## config.mk

```make
export PLATFORM = asap7
export DESIGN_NAME = csm_signed_pipe
export DESIGN_NICKNAME = d
export VERILOG_FILES = /design/src/rtl/csm_signed_pipe.sv
export SDC_FILE = /design/constraint.sdc
export NUM_CORES = 1
export LEC_CHECK = 0
export BUFFER_PORTS_ARGS = -buffer_cell BUFx2_ASAP7_75t_R
export CAP_MARGIN = 20
export CORE_MARGIN = 1.2
export CORE_UTILIZATION = 30
export CORNER = WC
export CTS_BUF_LIST = BUFx8_ASAP7_75t_R BUFx16f_ASAP7_75t_R
export DETAILED_ROUTE_END_ITERATION = 6
export GPL_ROUTABILITY_DRIVEN = 0
export SKIP_LAST_GASP = 1
export SYNTH_ARGS = -nofsm -noshare
export SYNTH_HDL_FRONTEND = slang
export SYNTH_SLANG_ARGS = --single-unit
```

## constraint.sdc

```tcl
# times in ps, capacitances in fF
create_clock -name clk -period 440 [get_ports clk]
set_clock_uncertainty 10 [all_clocks]
set_input_delay 66 -clock clk [delete_from_list [all_inputs] [get_ports clk]]
set_output_delay 66 -clock clk [all_outputs]
set_load 5 [all_outputs]
```

## src/rtl/csm_signed_pipe.sv

```systemverilog
// Signed 4x4 Baugh-Wooley carry-save multiplier, 3 register stages: a,b at edge N -> y after edge N+2.
// No backpressure: one operand pair accepted every cycle, result stream never stalls.
module csm_signed_pipe (
   input  logic       clk,
   input  logic       rst,
   input  logic [3:0] a,
   input  logic [3:0] b,
   output logic [7:0] y
);

   logic [7:0] w_pp0;
   logic [7:0] w_pp1;
   logic [7:0] w_pp2;
   logic [7:0] w_pp3;
   logic [7:0] w_s1_sum;
   logic [7:0] w_s1_cry;
   logic [7:0] w_s2_sum;
   logic [7:0] w_s2_cry;
   logic [7:0] w_merge;

   logic [7:0] r_s1_sum;
   logic [7:0] r_s1_cry;
   logic [7:0] r_s1_pp3;
   logic [7:0] r_s2_sum;
   logic [7:0] r_s2_cry;
   logic [7:0] r_y;

   // Row 0 also carries the Baugh-Wooley correction constant (bits 4 and 7),
   // so a cleared pipeline holds no hidden bias and merges to zero.
   always_comb begin
      w_pp0      = 8'h90;
      w_pp0[2:0] = a[2:0] & {3{b[0]}};
      w_pp0[3]   = ~(a[3] & b[0]);

      w_pp1      = '0;
      w_pp1[3:1] = a[2:0] & {3{b[1]}};
      w_pp1[4]   = ~(a[3] & b[1]);

      w_pp2      = '0;
      w_pp2[4:2] = a[2:0] & {3{b[2]}};
      w_pp2[5]   = ~(a[3] & b[2]);

      w_pp3      = '0;
      w_pp3[5:3] = ~(a[2:0] & {3{b[3]}});
      w_pp3[6]   = a[3] & b[3];
   end

   always_comb begin
      w_s1_sum      = w_pp0 ^ w_pp1 ^ w_pp2;
      w_s1_cry[0]   = 1'b0;
      w_s1_cry[7:1] = (w_pp0[6:0] & w_pp1[6:0]) | (w_pp0[6:0] & w_pp2[6:0]) |
                      (w_pp1[6:0] & w_pp2[6:0]);
   end

   always_comb begin
      w_s2_sum      = r_s1_sum ^ r_s1_cry ^ r_s1_pp3;
      w_s2_cry[0]   = 1'b0;
      w_s2_cry[7:1] = (r_s1_sum[6:0] & r_s1_cry[6:0]) | (r_s1_sum[6:0] & r_s1_pp3[6:0]) |
                      (r_s1_cry[6:0] & r_s1_pp3[6:0]);
   end

   // Vector-merge ripple adder; carry out of bit 7 is dropped (result is mod 256).
   always_comb begin
      logic [7:0] c;
      c    = '0;
      for (int i = 0; i < 7; i++) begin
         c[i+1] = (r_s2_sum[i] & r_s2_cry[i]) | (r_s2_sum[i] & c[i]) | (r_s2_cry[i] & c[i]);
      end
      w_merge = r_s2_sum ^ r_s2_cry ^ c;
   end

   always_ff @(posedge clk) begin
      if (rst) begin
         r_s1_sum <= '0;
         r_s1_cry <= '0;
         r_s1_pp3 <= '0;
         r_s2_sum <= '0;
         r_s2_cry <= '0;
         r_y      <= '0;
      end else begin
         r_s1_sum <= w_s1_sum;
         r_s1_cry <= w_s1_cry;
         r_s1_pp3 <= w_pp3;
         r_s2_sum <= w_s2_sum;
         r_s2_cry <= w_s2_cry;
         r_y      <= w_merge;
      end
   end

   assign y = r_y;

endmodule

```

# Yosys cells after proc, flatten, opt, wreduce, memory -nomap -nowiden
# Index checks and enable logic that the tools add are counted.
# word_totals
ff_bits	48
out_inout_bits	8
wordCells	68
# classes
n_bitwise	59
# ops
op	n
XOR 8 bit	4
bitwise AND 1 bit	23
bitwise AND 7 bit	3
OR 7 bit	2
bitwise AND 3 bit	4
bitwise AND 5 x 6 -> 6 bit	2
OR 1 bit	12
XOR 8 x 5 -> 8 bit	1
XOR 8 x 6 -> 8 bit	1
OR 5 x 6 -> 6 bit	1
OR 6 bit	1
bitwise AND 5 bit	1
NOT 1 bit	3
NOT 3 bit	1

# Depth between registers and ports, before layout
# Gate-level depths: netlist of run 1.
# logic_depth
ltp_word	20
mapped_depth	7
depth_no_buf	7

# Worst setup path after synthesis of run 1
# OpenSTA, ideal clock, no wires.
# synth_timing
path_kind	reg2reg
startpoint	reg r_s2_sum[3]
endpoint	reg r_y[7], in the netlist y[7]
setup_ps	28.0
arrival_ps	325.6
t_required_ps	402.0
setup_slack_ps	76.4
path_stages_with_launch	8
n_path_buf	0
period_less_slack_ps	363.6
path_cell_list	DFFHQNx1 > NOR2x1 > FAx1 > INVx1 > FAx1 > FAx1 > XNOR2x2 > AND2x2
# synth_via
elab_chain_cells	13
word_cells_on_any_way	17
# synth_rtl
element	line	source
from (decl)	24	logic [7:0] r_s2_sum;
from (signal assigned)	84	r_s2_sum <= w_s2_sum;
bitwise AND 1 bit	67	c[i+1] = (r_s2_sum[i] & r_s2_cry[i]) | (r_s2_sum[i] & c[i]) | (r_s2_cry[i] & c[i]);
OR 1 bit (*) (2 in a row)	67	
bitwise AND 1 bit	67	
OR 1 bit	67	
OR 1 bit (*)	67	
bitwise AND 1 bit	67	
OR 1 bit	67	
OR 1 bit (*)	67	
bitwise AND 1 bit	67	
OR 1 bit	67	
OR 1 bit (*)	67	
XOR 8 bit (*)	69	w_merge = r_s2_sum ^ r_s2_cry ^ c;
to (signal assigned)	86	r_y <= w_merge;
to (decl)	26	logic [7:0] r_y;
# Every way passes the cells marked *; elsewhere a longest branch is shown, timed or not.
# A chain may end at the register's enable or synchronous reset.

# Worst setup path in the final report of run 1
# Same ends and word-level chain as after synthesis.

==> impl_metrics.env, run 1 <==
export IMPL_status="complete, no violations"
export IMPL_grtUsageTotal_pct=2.687
export IMPL_die_w_um=10.23
export IMPL_fmax_ghz=2.723
export IMPL_clk_latency_ps=65
export IMPL_crit_required_ps=477
export IMPL_p_per_area_nw_per_um2=6971
export IMPL_power_frac_comb_pct=12.3
export IMPL_finalSetupTns_ps=0
export IMPL_area_growth_pct=18.60
export IMPL_die_area_um2=104.7
export IMPL_yosysSeqAreaShare_pct=55.42
export IMPL_p_int_uw=118.7
export IMPL_synth_seq_cells=35
export IMPL_m4_wirelength_um=21
export IMPL_worst_slew_pin_slew_ps=111.3
export IMPL_ys_types=20
export IMPL_grt_pass1_wl_um=341
export IMPL_hp_class="input pin to flip-flop"
export IMPL_first_iter_violations=10
export IMPL_crit_top_cell="FAx1"
export IMPL_syn_inst=122
export IMPL_synth_compound_area_share_pct=4.671
export IMPL_finalSetupViolations=0
export IMPL_initial_core_util_pct=31.32
export IMPL_avgSynthCellArea_um2=0.1509
export IMPL_hpwl_um=154.1
export IMPL_antennaDiodeCount=0
export IMPL_synth_area_um2=18.42
export IMPL_cpLargestDelayFamily="adder cells"
export IMPL_yosys_warnings=1
export IMPL_crit_fanout=2
export IMPL_nNetsFinal=161
export IMPL_drive_gt1_share_pct=29.58
export IMPL_ir_drop_mv=1.938
export IMPL_rsz0062_at_grt="no"
export IMPL_drt_m2_wl_um=71
export IMPL_final_core_util_pct=37.15
export IMPL_power_switching_uw=33.31
export IMPL_cts_tree="built"
export IMPL_synth_comb_area_leader="simple AND/OR/NAND/NOR gates"
export IMPL_critPathSlowestCell="DFFHQNx1"
export IMPL_grt_overflow_total=0
export IMPL_cp_buffers_inverters=1
export IMPL_min_period_ps=367.2
export IMPL_slew_viol_final=0
export IMPL_layout_common_cells="35 x DFFHQNx1, 26 x INVx1, 19 x NOR2x1, 18 x BUFx2, 10 x AND2x2"
export IMPL_io_pins=18
export IMPL_die_height_um=10.23
export IMPL_hold_viol=0
export IMPL_cts_setup_buffers=0
export IMPL_grt_start_max_net_pins=14
export IMPL_cts_buffers=5
export IMPL_routed_wl_m3_um=86
export IMPL_cp_start_kind="flip-flop"
export IMPL_power_leakage_uw=0.2284
export IMPL_criticalPathCategory="flip-flop to flip-flop"
export IMPL_synth_xor_area_share_pct=3.484
export IMPL_power_uw=152.3
export IMPL_cts_buffer_depth=2
export IMPL_cp_end_kind="flip-flop"
export IMPL_synth_simple_gate_area_share_pct=18.76
export IMPL_wl_per_cell_um=0.9444
export IMPL_hold_ws_ps=14.54
export IMPL_htreeDepth=2
export IMPL_vias_per_cell=4.051
export IMPL_clkPwrFrac_pct=34.0
export IMPL_fin_crit_sh_pct=83.46
export IMPL_clockRootBuffer="BUFx8"
export IMPL_num_rows=28
export IMPL_drc=0
export IMPL_drtAntennaViolNets=0
export IMPL_vias=802
export IMPL_synth_adder_area_share_pct=8.868
export IMPL_grt_pass1_vias=872
export IMPL_cts_sinks=35
export IMPL_synth_nets=140
export IMPL_relSlewSlack_pct=65.22
export IMPL_cts_resized=0
export IMPL_cp_arrival_ps=405
export IMPL_coreArea_um2=58.79
export IMPL_swShare_pct=21.88
export IMPL_drt_wl_total_um=187
export IMPL_numPortBuffers=17
export IMPL_cts_hold_fix_buffers=0
export IMPL_layout_commonest_cell="DFFHQNx1"
export IMPL_drv_cap=0
export IMPL_p_seq_share_pct=53.7
export IMPL_clk_pin_slew_worst_paths_ps=19
export IMPL_cp_slowest_stage_delay_ps=85
export IMPL_cp_cell_sequence="NOR2x1 -> FAx1 -> INVx1 -> FAx1 -> FAx1 -> XNOR2x2 -> AND2x2"
export IMPL_firstDrtPassIters=2
## registers in the layout, summed over array words and instances, names as in the netlist
| signal | count |
|---|---|
| r_s1_cry | 4 |
| r_s2_sum | 8 |
| r_s1_pp3 | 4 |
| y | 8 |
| r_s1_sum | 7 |
| r_s2_cry | 4 |
## cell type report
| type | instances | area, um2 |
|---|---|---|
| Tap cell | 56 | 1.633 |
| Multi-Input combinational cell | 57 | 6.590 |
| Timing Repair Buffer | 18 | 1.312 |
| Clock inverter | 1 | 0.04374 |
| Inverter | 26 | 1.181 |
| Clock buffer | 5 | 0.8748 |
| Sequential cell | 35 | 10.21 |
| Fill cell | 282 | 36.95 |
## kinds of logic (layout without fill, tap and decap cells)
kind of cell | after synthesis | count (layout)
and+or+nand+nor | 38 | 38
DFF | 35 | 35
buffers and inverters | 30 | 50
adders and majority gates | 8 | 8
AOI/OAI and AO/OA | 7 | 7
xor gates and xnor gates | 4 | 4
## final timing paths
check | startpoint | to | slack (ps) | cells after the start
max reg2reg | r_s2_sum[3] | y[7] | 73 | 7
min reg2reg | r_s1_pp3[6] | r_s2_sum[6] | 61 | 1
min | a[3] | r_s1_sum[5] | 15 | 2
max | r_s2_sum[3] | y[7] | 73 | 7
## Yosys cell counts (all sizes together)
master,number,area (um2)
DFFHQN,35,10.21
BUF,4,0.4374
XOR2,2,0.3208
AND2,10,0.8748
NAND2,5,0.4374
AOI211,1,0.1750
XNOR2,2,0.3208
OR3,1,0.08748
INV,26,1.181
AOI21,4,0.4666
NOR2,19,1.662
OA211,1,0.1166
FA,8,1.633
AND3,3,0.3937
OA21,1,0.1021
## per-layer routing
| metal | GRT usage [%] | part of all wire, % | vias up |
|---|---|---|---|
| M1 | - | - | 372 |
| M2 | 4.971 | 38 | 398 |
| M3 | 4.715 | 46 | 25 |
| M4 | 1.752 | 11 | 7 |
| M5 | 1.944 | 4.3 | 0 |
| M6 | 0 | 0 | 0 |
| M7 | 0 | 0 | - |
## power groups by stage
stage / clock network [uW] / registers, uW / logic (uW)
floorplan: 0 / 83.8 / 15.4
global placement: 0 / 83.9 / 18.8
detailed placement: 0 / 83.9 / 19.0
CTS: 52.6 / 81.8 / 19.0
global route: 54.8 / 81.9 / 19.9
finish: 51.8 / 81.7 / 18.7
## metrics by stage
stage / cell area [um2] / setup WS [ps] / cells
global route: 21.84 / 58.07 / 198
global placement: 20.92 / 69.52 / 192
detailed placement: 20.92 / 66.72 / 192
finish: 21.84 / 72.79 / 198
CTS: 21.84 / 69.44 / 198
floorplan: 18.41 / 76.39 / 122
## worst register-to-register path, stage delays in order (launching register included)
cell and delay [ps]:
DFFHQNx1 85, NOR2x1 30, FAx1 34, INVx1 26, FAx1 44, FAx1 42
XNOR2x2 51, AND2x2 28
No activity file was read; power rests on OpenSTA's default activity.
==> run 2, diff against run 1 <==
--- a/config.mk
+++ b/config.mk
@@ -5,6 +5,7 @@
 export SDC_FILE = /design/constraint.sdc
 export NUM_CORES = 1
 export LEC_CHECK = 0
+export ABC_AREA = 1
 export BUFFER_PORTS_ARGS = -buffer_cell BUFx2_ASAP7_75t_R
 export CAP_MARGIN = 20
 export CORE_MARGIN = 1.2
==> constraint.sdc (replaced) <==
# times in ps, capacitances in fF
create_clock -name clk -period 319 [get_ports clk]
set_clock_uncertainty 10 [all_clocks]
set_input_delay 47.85 -clock clk [delete_from_list [all_inputs] [get_ports clk]]
set_output_delay 47.85 -clock clk [all_outputs]
set_load 5 [all_outputs]
==> impl_metrics.env, run 2 <==
export IMPL_status="finished with violations"
export IMPL_violations="setup timing"
export IMPL_die_height_um=10.43
export IMPL_synth_top_cell_area_share_pct=52.79
export IMPL_vias_per_cell=4.214
export IMPL_grt_overflow_total=0
export IMPL_layout_commonest_cell="DFFHQNx1"
export IMPL_grt_pass1_wl_um=373
export IMPL_synth_area_um2=19.33
export IMPL_async_flop_share_pct=0
export IMPL_hold_viol=0
export IMPL_swShare_pct=22.06
export IMPL_avgSynthCellArea_um2=0.1522
export IMPL_clk_pin_slew_worst_paths_ps=20
export IMPL_cp_arrival_ps=414
export IMPL_drv_cap=0
export IMPL_hpwl_um=163
export IMPL_worst_slew_pin_slew_ps=132.4
export IMPL_cp_start_kind="flip-flop"
export IMPL_clockRootBuffer="BUFx8"
export IMPL_antennaDiodeCount=0
export IMPL_firstDrtPassIters=3
export IMPL_grt_start_max_net_pins=15
export IMPL_r2r_slack_ps=-57
export IMPL_fmax_ghz=2.660
export IMPL_relSlewSlack_pct=58.62
export IMPL_drt_m2_wl_um=77
export IMPL_clkPwrFrac_pct=36.6
export IMPL_grt_pass1_vias=898
export IMPL_ir_drop_mv=1.985
export IMPL_wl_per_cell_um=0.9209
export IMPL_io_pins=18
export IMPL_criticalPathCategory="flip-flop to flip-flop"
export IMPL_initial_core_util_pct=31.10
export IMPL_rsz0062_at_grt="yes"
export IMPL_synth_nets=145
export IMPL_placed_area_um2=21.75
export IMPL_drive_gt1_share_pct=33.12
export IMPL_cts_sinks=35
export IMPL_design_area_um2=23.37
export IMPL_hp_class="input pin to flip-flop"
export IMPL_yosysSeqAreaShare_pct=52.79
export IMPL_finalSetupViolations=2
export IMPL_power_leakage_uw=0.2507
export IMPL_synth_most_common_cell="DFFHQNx1"
export IMPL_num_rows=29
export IMPL_syn_inst=127
export IMPL_grtUsageTotal_pct=2.673
export IMPL_die_w_um=10.43
export IMPL_min_period_ps=376.0
export IMPL_crit_required_ps=357
export IMPL_routed_wl_m3_um=95
export IMPL_yosys_top_cells_count="35 x DFFHQNx1, 24 x INVx1, 19 x NOR2x1"
export IMPL_cts_tree="built"
export IMPL_synth_seq_cells=35
export IMPL_numPortBuffers=17
export IMPL_power_switching_uw=49.01
export IMPL_drc=0
export IMPL_drt_wl_total_um=198
export IMPL_synth_top_flop_cell="DFFHQNx1"
export IMPL_area_growth_pct=20.89
export IMPL_yosysTopAreaCell="DFFHQNx1"
export IMPL_layout_common_cells="35 x DFFHQNx1, 26 x BUFx2, 23 x INVx1, 19 x NOR2x1, 12 x NAND2x1"
export IMPL_p_per_area_nw_per_um2=9506
export IMPL_synth_area_leaders="DFFHQNx1 53%, NOR2x1 8.6%, FAx1 8.4%"
export IMPL_drtAntennaViolNets=0
export IMPL_crit_fanout=2
export IMPL_nNetsFinal=175
export IMPL_cts_buffer_depth=2
export IMPL_ys_types=17
export IMPL_clk_latency_ps=65
export IMPL_fin_crit_sh_pct=117.9
export IMPL_cts_buffers=5
export IMPL_hold_ws_ps=1.093
export IMPL_htreeDepth=2
export IMPL_yosys_warnings=1
export IMPL_first_iter_violations=14
export IMPL_m4_wirelength_um=16
export IMPL_slew_viol_final=0
export IMPL_p_seq_share_pct=50.6
export IMPL_finalSetupTns_ps=-112.5
export IMPL_cp_end_kind="flip-flop"
export IMPL_power_uw=222.2
export IMPL_coreArea_um2=62.15
export IMPL_vias=906
export IMPL_p_int_uw=172.9
export IMPL_die_area_um2=108.7
export IMPL_pre_cts_ws_ps=-71.12
export IMPL_power_frac_comb_pct=12.8
export IMPL_postLayoutSetupSlackWorst_ps=-56.98
==> run 2: cell families (layout without fill, tap and decap cells) <==
logic type               Yosys count  count (layout)  share of synthesized area (%)
AND/OR/NAND/NOR                   48              48                          24.21
flip-flops                        35              35                          52.79
buffers and inverters             29              59                          10.41
adder cells (fa/ha/maj)            8               8                          8.446
AO/OA/AOI/OAI                      7               7                          4.148
==> run 2: through the flow <==
stage / util (%) / cells
after floorplan: - / 127
after global placement: 35.00 / 201
after detailed placement: 35.00 / 201
after CTS: 37.60 / 215
after global routing: 37.60 / 215
final: 37.60 / 215
==> run 2: final cells by class <==
type | count | area [um2]
clock buffers | 6 | 1.050
clock inverters | 1 | 0.05832
fillers | 301 | 38.78
inverters | 25 | 1.210
multi-input cells | 63 | 7.115
flip-flops and latches | 35 | 10.21
well taps | 58 | 1.691
repair buffers | 27 | 2.041
==> run 2: final timing paths <==
check	endpoint	cells past startpoint	startpoint
max	y[6]	7	r_s2_cry[3]
min	r_s1_pp3[3]	2	a[0]
max reg2reg	y[6]	7	r_s2_cry[3]
min reg2reg	r_s2_sum[1]	1	r_s1_sum[1]
==> run 2: per-layer routing <==
metal | GRT usage [%] | vias to the layer above | share of wire [%]
M1 | - | 406 | -
M2 | 5.079 | 455 | 39
M3 | 4.915 | 36 | 48
M4 | 1.471 | 9 | 8.1
M5 | 1.754 | 0 | 4.5
M6 | 0 | 0 | 0
M7 | 0 | - | 0
==> run 2: critical path, cell delays in order, from the launching register on <==
cell and delay, ps:
DFFHQNx1 78, OR2x2 38, INVx2 13, FAx1 29, INVx1 26, FAx1 44
FAx1 83, AND2x2 38
==> run 2: power by group through the flow <==
stage	clock network [uW]	registers [uW]	logic, uW
finish	81.4	112	28.5
global route	86.0	113	30.3
CTS	82.7	112	28.9
detailed placement	0	115	27.6
global placement	0	115	27.3
floorplan	0	115	22.9
==> run 2: timing repair <==
| action | CTS | global route |
|---|---|---|
| hold buffers | 7 | 0 |
| pin swaps | 2 | 0 |
| hold endpoints to repair | 4 | 0 |
| endpoints found under the setup margin | 3 | 3 |
| resized for setup | 0 | 0 |
| setup buffers | 0 | 0 |
